**src/rtl/tracking_iq_buffer.sv**
```systemverilog
// Purpose: circular show-ahead buffer for I/Q accumulation words, with sticky overflow/underflow flags.
// Latency: q shows the oldest entry combinationally. A word written into an empty buffer appears on q the next cycle.
// Backpressure: full/almost_full/empty come from registered state only. A write while full is dropped unless a read happens in the same cycle.
module tracking_iq_buffer #(
    parameter int WIDTH       = 108,
    parameter int DEPTH       = 4,
    parameter int AFULL_LEVEL = DEPTH - 1
) (
    input  logic                     clock,
    input  logic                     reset,
    input  logic                     flush,
    input  logic                     wrreq,
    input  logic [WIDTH-1:0]         data,
    input  logic                     rdreq,
    input  logic                     clr_err,
    output logic [WIDTH-1:0]         q,
    output logic                     empty,
    output logic                     full,
    output logic                     almost_full,
    output logic [$clog2(DEPTH):0]   usedw,
    output logic                     overflow,
    output logic                     underflow
);

    localparam int AW = $clog2(DEPTH);
    localparam logic [AW:0] FULL_CNT  = (AW+1)'(DEPTH);
    localparam logic [AW:0] AFULL_CNT = (AW+1)'(AFULL_LEVEL);

    logic [WIDTH-1:0] mem [DEPTH];
    logic [AW-1:0]    wr_ptr;
    logic [AW-1:0]    rd_ptr;
    logic [AW:0]      count;

    logic wr_acc;
    logic rd_acc;
    logic ovf_set;
    logic unf_set;

    // Accept decisions. A read in the same cycle frees a slot, so a write to a full buffer is still accepted then.
    always_comb begin
        rd_acc  = rdreq && !empty;
        wr_acc  = wrreq && (!full || rdreq);
        ovf_set = wrreq && full && !rdreq;
        unf_set = rdreq && empty;
    end

    // Status outputs come only from the count register.
    always_comb begin
        empty       = (count == '0);
        full        = (count == FULL_CNT);
        almost_full = (count >= AFULL_CNT);
        usedw       = count;
        q           = mem[rd_ptr];
    end

    // Storage write. It is blocked by reset and flush so that no request from that cycle completes.
    always_ff @(posedge clock) begin
        if (!reset && !flush && wr_acc) begin
            mem[wr_ptr] <= data;
        end
    end

    // Pointers and count. Reset and flush both clear them. They wrap naturally because DEPTH is a power of two.
    always_ff @(posedge clock) begin
        if (reset || flush) begin
            wr_ptr <= '0;
            rd_ptr <= '0;
            count  <= '0;
        end else begin
            if (wr_acc) begin
                wr_ptr <= wr_ptr + AW'(1);
            end
            if (rd_acc) begin
                rd_ptr <= rd_ptr + AW'(1);
            end
            if (wr_acc && !rd_acc) begin
                count <= count + (AW+1)'(1);
            end else if (rd_acc && !wr_acc) begin
                count <= count - (AW+1)'(1);
            end
        end
    end

    // Sticky error flags. clr_err wins over a same-cycle set. A flush cycle never sets them.
    always_ff @(posedge clock) begin
        if (reset || clr_err) begin
            overflow  <= 1'b0;
            underflow <= 1'b0;
        end else if (!flush) begin
            if (ovf_set) begin
                overflow <= 1'b1;
            end
            if (unf_set) begin
                underflow <= 1'b1;
            end
        end
    end

endmodule

```
**config.mk**
```make
export PLATFORM = ihp-sg13g2
export DESIGN_NAME = tracking_iq_buffer
export DESIGN_NICKNAME = d
export VERILOG_FILES = /design/src/rtl/tracking_iq_buffer.sv
export SDC_FILE = /design/constraint.sdc
export NUM_CORES = 1
export LEC_CHECK = 0
export BUFFER_PORTS_ARGS = -buffer_cell sg13g2_buf_4
export CORE_MARGIN = 25
export CORE_UTILIZATION = 35
export DETAILED_ROUTE_END_ITERATION = 8
export PLACE_DENSITY = 0.61
export SLEW_MARGIN = 0
export SYNTH_ARGS = -nofsm -noshare
export SYNTH_HDL_FRONTEND = slang
export SYNTH_SLANG_ARGS = --single-unit
```
**constraint.sdc**
```tcl
create_clock -name clock -period 2.2 [get_ports clock]
set_input_delay 0.22 -clock clock [delete_from_list [all_inputs] [get_ports clock]]
set_output_delay 0.22 -clock clock [all_outputs]
set_load 0.005 [all_outputs]
```
==> results of run 1 <==
## placed cells by master, fill, tap and decap left out
cell type / netlist / routed
or2_1: 2 / 2
a221oi_1: 1 / 1
nor3_1: 2 / 2
a21o_1: 1 / 1
buf_16: 5 / 66
nand2b_1: 2 / 2
xnor2_1: 1 / 1
nor2_1: 10 / 10
nor4_1: 1 / 1
nand2b_2: 1 / 1
nor4_2: 1 / 1
nand3_1: 4 / 4
buf_2: 23 / 29
xor2_1: 4 / 4
inv_1: 2 / 2
a21oi_1: 5 / 5
or3_2: 2 / 2
mux2_1: 424 / 424
mux4_1: 108 / 108
o21ai_1: 3 / 3
mux2_2: 9 / 9
dlygate4sd3_1: 0 / 1
dfrbpq_1: 443 / 443
nor2b_1: 5 / 5
buf_8: 18 / 7
tiehi: 1 / 443
and3_1: 1 / 1
nand2_1: 2 / 2
a21oi_2: 1 / 1
and2_1: 1 / 1
buf_4: 19 / 236
buf_1: 14 / 82
or4_2: 1 / 1
and4_1: 1 / 1
## power by group
group          switching (W)  internal (W)
Combinational       0.000657       0.00133
Sequential          0.000338        0.0122
Clock                0.00232       0.00436
## how the worst max path moves through the flow
| stage | start | endpoint | slack (ns) |
|---|---|---|---|
| floorplan | usedw[0]$_SDFFE_PP0P_ | mem[2][100]$_DFFE_PP_ | 0.96 |
| detailed placement | rdreq | mem[2][5]$_DFFE_PP_ | 0.45 |
| finish | register | q[67] | 0.41 |
| CTS | register | q[67] | 0.30 |
| global route | register | q[73] | 0.23 |
| global placement | rdreq | mem[2][5]$_DFFE_PP_ | 0.47 |
## cell type report
cell class                 instances  area share [%]
sequential                       443            48.3
clock buffer                      66            6.67
inverter                           2          0.0242
tie                              443            7.16
timing repair buffer             355            9.94
multi-input combinational        593            27.9
## per-stage QoR
step	setup WS [ns]	cell area (µm²)	power (W)	instances	hold slack, ns
global route	0.233	44900	0.0219	1902	0.0121
floorplan	0.959	38700	0.0136	1560	0.271
finish	0.415	44900	0.0212	1902	0.0813
global placement	0.466	41900	0.0146	1835	0.282
detailed placement	0.448	41900	0.0147	1835	0.295
CTS	0.305	44900	0.0214	1901	0.000990
## per-layer routing
layer	vias to the layer above	share of wire, %
Metal1	5802	-
Metal2	4921	53
Metal3	30	47
Metal4	0	0.21
Metal5	-	0
## cells by family (layout without fill, tap and decap cells)
logic type / count (synthesis) / after routing
AO/OA/AOI/OAI: 11 / 11
XOR/XNOR: 5 / 5
buffers and inverters: 81 / 423
flip-flops: 443 / 443
multiplexers: 541 / 541
other: 1 / 443
AND/OR/NAND/NOR: 36 / 36
## synth_stat cells
cell type / instances
or3_2: 2
nor2b_1: 5
a21o_1: 1
o21ai_1: 3
a21oi_2: 1
and4_1: 1
tiehi: 1
nand2_1: 2
buf_4: 19
mux2_1: 424
buf_8: 18
nor2_1: 10
nor4_2: 1
buf_1: 14
nand2b_2: 1
nand3_1: 4
or2_1: 2
dfrbpq_1: 443
a221oi_1: 1
mux4_1: 108
or4_2: 1
buf_2: 23
mux2_2: 9
a21oi_1: 5
xor2_1: 4
nor4_1: 1
and3_1: 1
xnor2_1: 1
and2_1: 1
inv_1: 2
nor3_1: 2
nand2b_1: 2
buf_16: 5
## worst max-delay path, delay by kind of cell, from the launching register on
kind	cells	cell delay, ns
buffers and inverters	3	0.61
multiplexers	1	0.34
flip-flops	1	0.32
## flip-flops by register name, indices dropped and copies added, names as in the netlist, named ones only
register / cells
rd_ptr: 2
usedw: 3
overflow: 1
underflow: 1
mem: 432
wr_ptr: 2
==> impl_metrics.json, run 1 <==
{
  "startpoint_type": "register",
  "die_area_mm2": 0.136,
  "fin_util_pct": 45.1,
  "synth.distinct_cells": 33,
  "numCtsBuffers": 65,
  "outcome": "finished, final reports clean",
  "regArea_mm2": 0.0217,
  "yosys_warnings": 1,
  "wl_per_cell_um": 34.2,
  "detail-route-antenna-nets": 0,
  "use_metal3_pct": 10.6,
  "slew_headroom_pct": 82.9,
  "htreeDepth": 3,
  "area_delta_synth_final_pct": 26.6,
  "post-route-period-util_pct": 81.2,
  "synthCells": 1118,
  "hp-start": "reset",
  "cts.clk_slew.worst_paths_ns": 0.02,
  "arrival_ns": 1.57,
  "tightestPinTransition_ns": 0.429,
  "tap_cells": 0,
  "antenna_cells": 0,
  "power_leakage_nw": 3770,
  "vias": 10800,
  "use_metal2_pct": 14.4,
  "numPortBuffers": 229,
  "worstSkewPairLatency_ns": 0.29,
  "dp_hpwl_um": 50600,
  "grt_pass1_vias": 12400,
  "clock.fmax_mhz": 560,
  "yosysSeqAreaShare_pct": 61.2,
  "ctsResizeCount": 0,
  "r2r_slack_ns": 0.54,
  "cts-root-buf": "buf_16",
  "drt-metal2-wl_um": 34500,
  "synthXorXnorAreaFrac_pct": 0.205,
  "reg2reg_depth": 7,
  "rsz0062_at_grt": "false",
  "grt.total_usage_pct": 6.18,
  "drcViolationCount": 0,
  "ir_drop_mv": 20.9,
  "holdPathEnd": "underflow$_SDFFE_PP0P_",
  "synth-compound-area-share_pct": 0.322,
  "drive_gt1_share_pct": 18.6,
  "start_util_pct": 35.6,
  "syn_avg_cell_area_um2": 31.7,
  "finalCriticalPeriod_ns": 1.79,
  "first_pass_iters": 4,
  "die_y_um": 368,
  "die_width_um": 368,
  "min_path_cells": 2,
  "top_usage_layer": "Metal2",
  "synth_top_area_share_pct": 61.2,
  "setup_viol": 0,
  "cts_num_sinks": 443,
  "synthSimpleGateAreaFrac_pct": 0.992,
  "gp_congestion": 0.524,
  "hold_viol_final": 0,
  "slew_violations": 0,
  "worst_hold_path_type": "in2reg",
  "drtIter0Drc": 380,
  "wl_metal3_um": 30400,
  "cap_violations": 0,
  "fin_nets": 2017,
  "multi_input_comb_area_mm2": 0.0125,
  "routed_wl_um": 65000,
  "p_per_area_mw_per_mm2": 473,
  "grt_use_metal4_pct": 0,
  "grt_pass1_wl_um": 97000,
  "hold_buffers": 0,
  "netlist_area_mm2": 0.0355,
  "timing.rr.start": "usedw[2]$_SDFFE_PP0P_",
  "avgViaCountPerCell": 5.65,
  "yosys-top-cells-area": "dfrbpq_1 (61%), mux2_1 (22%), mux4_1 (12%), buf_8 (1.2%), buf_4 (0.78%)",
  "drv_fanout": 0,
  "clock_skew_ns": 0.00406,
  "grt_max_degree": 9,
  "slowest_stage": "mux4_1",
  "antenna_found_initial": 0,
  "cts_tree": "built",
  "synth-seq-cells": 443,
  "row_count": 83,
  "cpPeakStageDelay_ns": 0.34,
  "ioPinCount": 230,
  "clock_path_buffers": 3,
  "postCtsSetupBuffers": 0,
  "cp_max_fo": 7,
  "setup-tns-final_ns": 0,
  "critPathKind": "reg2out",
  "grt_overflow_total": 0,
  "synthMuxAreaShare_pct": 33.8,
  "synth_comb_area_leader": "multiplexers",
  "crit_chain": "buf_2 > buf_1 > mux4_1 > buf_4",
  "fill_cells": 5487,
  "core_mm2": 0.0997,
  "worst_ep_required_time_ns": 1.98,
  "synth_area_leader_cell": "dfrbpq_1",
  "dr_wl_metal4_um": 139,
  "r2r-end": "mem[2][38]$_DFFE_PP_",
  "end_kind": "primary output"
}
No activity file was read; power rests on OpenSTA's default activity.
==> run 2: changes to the inputs <==
--- a/config.mk
+++ b/config.mk
@@ -5,11 +5,12 @@
 export SDC_FILE = /design/constraint.sdc
 export NUM_CORES = 1
 export LEC_CHECK = 0
+export ABC_AREA = 1
 export BUFFER_PORTS_ARGS = -buffer_cell sg13g2_buf_4
 export CORE_MARGIN = 25
 export CORE_UTILIZATION = 35
 export DETAILED_ROUTE_END_ITERATION = 8
-export PLACE_DENSITY = 0.61
+export PLACE_DENSITY = 0.6
 export SLEW_MARGIN = 0
 export SYNTH_ARGS = -nofsm -noshare
 export SYNTH_HDL_FRONTEND = slang
==> constraint.sdc (replaced) <==
create_clock -name clock -period 1.7 [get_ports clock]
set_input_delay 0.17 -clock clock [delete_from_list [all_inputs] [get_ports clock]]
set_output_delay 0.17 -clock clock [all_outputs]
set_load 0.005 [all_outputs]
==> run 2 against run 1 <==
- total power is 28% higher
- sequential power is 28% higher
- register-to-register slack worse by 0.35 ns
- flip-flop and latch count stayed put
- global-route usage is 0.56 points higher
- count of clock-buffer cells in the layout stayed put
- sequential share of layout area is 2.3 points lower
- critical endpoint is now q[32]
==> impl_metrics.json, run 2 <==
{
  "synth_top_area_share_pct": 56.0,
  "die_width_um": 383,
  "largest_reg_flops": 432,
  "ys.flop_type": "dfrbpq_1",
  "rsz0062_at_grt": "true",
  "synthXorXnorAreaFrac_pct": 0.0374,
  "dp_hpwl_um": 60900,
  "arrival_ns": 1.36,
  "yosys-top-cells-area": "dfrbpq_1 (56%), nand2_1 (10%), o21ai_1 (10%), a21oi_1 (5.2%), buf_16 (4.9%)",
  "numPortBuffers": 229,
  "core_mm2": 0.109,
  "synthSimpleGateAreaFrac_pct": 14.0,
  "p_per_area_mw_per_mm2": 577,
  "worstSkewPairLatency_ns": 0.30,
  "crit_chain": "buf_4 > buf_4 > buf_2 > buf_2 > a21oi_1 > a22oi_1 > buf_4",
  "post-route-period-util_pct": 89.8,
  "tap_cells": 0,
  "synth_area_leader_cell": "dfrbpq_1",
  "cp_max_fo": 8,
  "cts-root-buf": "buf_16",
  "placed_area_mm2": 0.0440,
  "wl_per_cell_um": 25.4,
  "synth.distinct_cells": 24,
  "fin_ws_ns": 0.173,
  "routed_wl_um": 77700,
  "synth-seq-cells": 443,
  "synth_common_cells": "nand2_1 (559), dfrbpq_1 (443), o21ai_1 (433)",
  "hold_viol_final": 0,
  "crit_top_cell": "buf_4",
  "die_area_mm2": 0.147,
  "slew_headroom_pct": 90.7,
  "setup_viol": 0,
  "die_y_um": 383,
  "cts_tree": "built",
  "grt_pass1_wl_um": 119000,
  "synthCells": 2193,
  "end_kind": "primary output",
  "synth_comb_area_leader": "compound AO/OA/AOI/OAI gates",
  "drtIter0Drc": 618,
  "yosys_warnings": 1,
  "slowest_stage": "dfrbpq_2",
  "ioPinCount": 230,
  "fin_nets": 3174,
  "cts.clk_slew.worst_paths_ns": 0.03,
  "final-instance-count-excl-fill": 3059,
  "cap_violations": 0,
  "hold_buffers": 0,
  "setup-tns-final_ns": 0,
  "avgViaCountPerCell": 5.46,
  "syn_avg_cell_area_um2": 17.7,
  "clock_skew_ns": 0.00567,
  "tightestPinTransition_ns": 0.232,
  "power_leakage_nw": 4150,
  "drv_fanout": 0,
  "grt.total_usage_pct": 6.74,
  "design_area_mm2": 0.0472,
  "postCtsSetupBuffers": 0,
  "dpl_worst_slack_ns": 0.122,
  "numCtsBuffers": 65,
  "first_pass_iters": 4,
  "clock_path_buffers": 3,
  "grt_max_degree": 9,
  "ir_drop_mv": 14.7,
  "slew_violations": 0,
  "detail-route-antenna-nets": 0,
  "row_count": 87,
  "start_util_pct": 35.5,
  "synthMuxAreaShare_pct": 0,
  "cts_num_sinks": 443,
  "antenna_found_initial": 0,
  "synth-compound-area-share_pct": 18.3,
  "drcViolationCount": 0,
  "critPathKind": "reg2out",
  "outcome": "finished, final reports clean",
  "layout_commonest_cell": "nand2_1",
  "startpoint_type": "register",
  "largest-register": "mem",
  "finalCriticalPeriod_ns": 1.53,
  "grt_pass1_vias": 17500,
  "cpPeakStageDelay_ns": 0.21,
  "grt_overflow_total": 0,
  "yosysSeqAreaShare_pct": 56.0,
  "fin_util_pct": 43.2,
  "antenna_cells": 0,
  "clock.fmax_mhz": 655,
  "gp_congestion": 0.520,
  "worst_hold_path_type": "in2reg",
  "yosysMostFrequentCell": "nand2_1",
  "htreeDepth": 3,
  "worst_ep_required_time_ns": 1.53,
  "area_delta_synth_final_pct": 21.6,
  "placed_cells": 2993,
  "drive_gt1_share_pct": 16.4,
  "layout_common_cells": "nand2_1 (559), tiehi (443), dfrbpq_1 (442)",
  "vias": 16700,
  "netlist_area_mm2": 0.0388,
  "fill_cells": 6632
}
[run 2: through the flow]
stage / hold WS [ns] / power, W
floorplan: 0.266 / 0.0174
global placement: 0.277 / 0.0186
detailed placement: 0.281 / 0.0186
CTS: 0.0104 / 0.0274
global route: 0.0203 / 0.0281
finish: 0.0760 / 0.0272
[run 2: final timing paths]
check                                            from               endpoint  slack [ns]  cells after the start
worst min-delay path                            wrreq  overflow$_SDFFE_PP0P_        0.08                      3
worst min register to register   mem[2][37]$_DFFE_PP_   mem[2][37]$_DFFE_PP_        0.29                      2
worst max register to register  usedw[0]$_SDFFE_PP0P_   mem[3][49]$_DFFE_PP_        0.19                     12
worst max-delay path                         register                  q[32]        0.17                      7
[run 2: layout make-up]
type                            instances  area [µm²]  area share, %
Clock buffer                           66        2990           6.35
Inverter                              125         700           1.48
Multi-Input combinational cell       1451       12500           26.6
Sequential cell                       443       21700           46.0
Tie cell                              443        3220           6.82
Timing Repair Buffer                  531        6020           12.8
[run 2: timing repair]
item / in CTS / in global routing
resized for setup: 21 / 34
endpoints found under the setup margin: 52 / 57
endpoints found under the hold margin: 0 / 0
pin swaps: 0 / 5
[run 2: report_power, final]
part | internal, W | switching, W
sequential | 0.0157 | 0.000454
combinational | 0.00120 | 0.00116
clock | 0.00564 | 0.00306
[run 2: worst max-delay path, delay by kind of cell (launching register included)]
kind,cells,cell delay [ns]
AO/OA/AOI/OAI,2,0.23
buffers and inverters,5,0.63
flip-flops,1,0.21
[run 2: metal layers]
metal | wire, µm | vias up | GRT usage (%) | share of wire (%)
Metal3 | 37200 | 199 | 11.9 | 48
Metal2 | 39400 | 7519 | 15.3 | 51
Metal1 | - | 8980 | - | -
Metal5 | 3 | - | 0 | 0.0039
Metal4 | 1050 | 2 | 0.0312 | 1.4
[run 2: cell families after synthesis]
kind of cell    Yosys count
compound gates          762
buf+inv                 298
flops                   443
xor+xnor                  1
simple gates            688
other cells               1
==> run 3: changes to the inputs <==
--- a/config.mk
+++ b/config.mk
@@ -5,12 +5,11 @@
 export SDC_FILE = /design/constraint.sdc
 export NUM_CORES = 1
 export LEC_CHECK = 0
-export ABC_AREA = 1
 export BUFFER_PORTS_ARGS = -buffer_cell sg13g2_buf_4
 export CORE_MARGIN = 25
 export CORE_UTILIZATION = 35
 export DETAILED_ROUTE_END_ITERATION = 8
-export PLACE_DENSITY = 0.6
+export PLACE_DENSITY = 0.61
 export SLEW_MARGIN = 0
 export SYNTH_ARGS = -nofsm -noshare
 export SYNTH_HDL_FRONTEND = slang
==> run 3 against run 2 <==
- wire length shrank 17%
- setup slack lost 0.048 ns
- combinational power grew 9.3%
- non-clock buffer count shrank 169
- hold slack gained 0.0085 ns
- core utilization grew 2.3 points
- critical endpoint is now mem[3][37]$_DFFE_PP_
- largest power group unchanged
==> impl_metrics.json, run 3 (synthesized netlist as in run 1, its figures left out) <==
{
  "routed_wl_um": 64500,
  "finalCriticalPeriod_ns": 1.57,
  "design_area_mm2": 0.0453,
  "cts.clk_slew.worst_paths_ns": 0.03,
  "clock_skew_ns": 0.00626,
  "core_mm2": 0.0997,
  "ir_drop_mv": 6.31,
  "ioPinCount": 230,
  "slew_violations": 0,
  "largest-register": "mem",
  "grt_overflow_total": 0,
  "reg2reg_depth": 6,
  "r2r_slack_ns": 0.19,
  "regArea_mm2": 0.0217,
  "gp_congestion": 0.530,
  "placed_area_mm2": 0.0422,
  "tightestPinTransition_ns": 0.413,
  "grt_max_degree": 9,
  "grt_pass1_vias": 12600,
  "first_pass_iters": 4,
  "cap_violations": 0,
  "startpoint_type": "primary input",
  "power_leakage_nw": 3760,
  "hp-start": "data[68]",
  "cts_tree": "built",
  "area_delta_synth_final_pct": 27.7,
  "cpPeakStageDelay_ns": 0.44,
  "r2r-end": "mem[2][66]$_DFFE_PP_",
  "grt_pass1_wl_um": 96900,
  "hold_viol_final": 0,
  "tap_cells": 0,
  "crit_family": "buffers and inverters",
  "numCtsBuffers": 65,
  "dp_hpwl_um": 49500,
  "htreeDepth": 3,
  "rsz0062_at_grt": "false",
  "antenna_cells": 0,
  "timing.rr.start": "usedw[1]$_SDFFE_PP0P_",
  "drv_fanout": 0,
  "numPortBuffers": 229,
  "grt.total_usage_pct": 6.14,
  "crit_chain": "dlygate4sd3_1 > buf_4 > nor2_1 > and3_1 > buf_1 > mux2_1",
  "dpl_worst_slack_ns": 0.144,
  "detail-route-antenna-nets": 0,
  "wl_per_cell_um": 33.8,
  "slowest_stage": "and3_1",
  "clock.fmax_mhz": 635,
  "holdPathEnd": "mem[2][68]$_DFFE_PP_",
  "drtIter0Drc": 309,
  "antenna_found_initial": 0,
  "slew_headroom_pct": 83.5,
  "clock_path_buffers": 3,
  "worst_hold_path_type": "in2reg",
  "end_kind": "register",
  "die_width_um": 368,
  "avgViaCountPerCell": 5.63,
  "vias": 10700,
  "row_count": 83,
  "layout_common_cells": "dfrbpq_1 (443), tiehi (443), mux2_1 (424)",
  "worst_ep_required_time_ns": 1.87,
  "setup-tns-final_ns": 0,
  "multi_input_comb_area_mm2": 0.0125,
  "cts-root-buf": "buf_16",
  "p_per_area_mw_per_mm2": 607,
  "cts_num_sinks": 443,
  "drcViolationCount": 0,
  "start_util_pct": 35.6,
  "die_y_um": 368,
  "fill_cells": 5438,
  "critPathKind": "in2reg",
  "drive_gt1_share_pct": 19.6,
  "worstSkewPairLatency_ns": 0.29,
  "outcome": "finished, final reports clean",
  "fin_nets": 2024,
  "fin_ws_ns": 0.125,
  "setup_viol": 0,
  "arrival_ns": 1.74,
  "post-route-period-util_pct": 92.6,
  "largest_reg_flops": 432,
  "die_area_mm2": 0.136,
  "path_buf_inv": 3,
  "cp_max_fo": 8,
  "min_path_cells": 2
}
==> run 3: changes by cell type in the layout (fill, tap and decap cells not counted), moves of 9 or more <==
cell	delta
buf_4	-13
buf_8	+12
a21oi_1	-216
inv_1	-118
buf_1	-142
mux4_1	+108
nand2_1	-557
nand2_2	-102
o21ai_1	-430
mux2_1	+424
a22oi_1	-108
mux2_2	+9
buf_2	-29
==> run 3: repair_timing <==
item                                    4_1_cts  5_1_grt
pin swaps                                     0        0
hold buffers                                  3        0
gates resized for setup                       2        3
endpoints found under the hold margin         2        0
endpoints found under the setup margin       10       15
setup buffers                                 0        0
==> run 3: cell type report <==
type                            instances  area share [%]
Sequential cell                       443            47.9
Multi-Input combinational cell        593            27.6
Timing Repair Buffer                  362            10.7
Tie cell                              443            7.10
Clock buffer                           66            6.61
Inverter                                2          0.0240
==> run 3: through the flow <==
step                std cells  utilization [%]  total power (W)  hold WS (ns)
floorplan                1560                -           0.0176         0.228
global placement         1840             42.4           0.0189         0.283
detailed placement       1840             42.4           0.0190         0.285
CTS                      1909             45.4           0.0277        0.0135
global route             1909             45.5           0.0283        0.0108
finish                   1909             45.5           0.0275        0.0845
==> run 3: power by group <==
group | internal (W) | total, W | switching (W)
registers | 0.0158 | 0.0163 | 0.000423
logic | 0.00173 | 0.00258 | 0.000852
clock network | 0.00564 | 0.00866 | 0.00302
total | 0.0232 | 0.0275 | 0.00429
==> run 3: per-layer routing <==
metal   vias to the layer above  part of all wire, %  GRT usage (%)  wire [µm]
Metal1                     5816                    -              -          -
Metal2                     4912                   52           13.9      33600
Metal3                       17                   48           10.9      30700
Metal4                        0                 0.31              0        200
Metal5                        -                    0              0          0
==> run 3: worst max-delay path by stage <==
stage	startpoint	endpoint	slack, ns	cells past startpoint
2_1_floorplan	usedw[0]$_SDFFE_PP0P_	mem[2][100]$_DFFE_PP_	0.46	8
3_3_place_gp	rdreq	mem[2][5]$_DFFE_PP_	0.16	7
3_5_place_dp	rdreq	mem[2][66]$_DFFE_PP_	0.14	7
4_1_cts	register	q[37]	0.01	5
5_1_grt	register	q[62]	0.008	5
6_report	reset	mem[3][37]$_DFFE_PP_	0.13	6
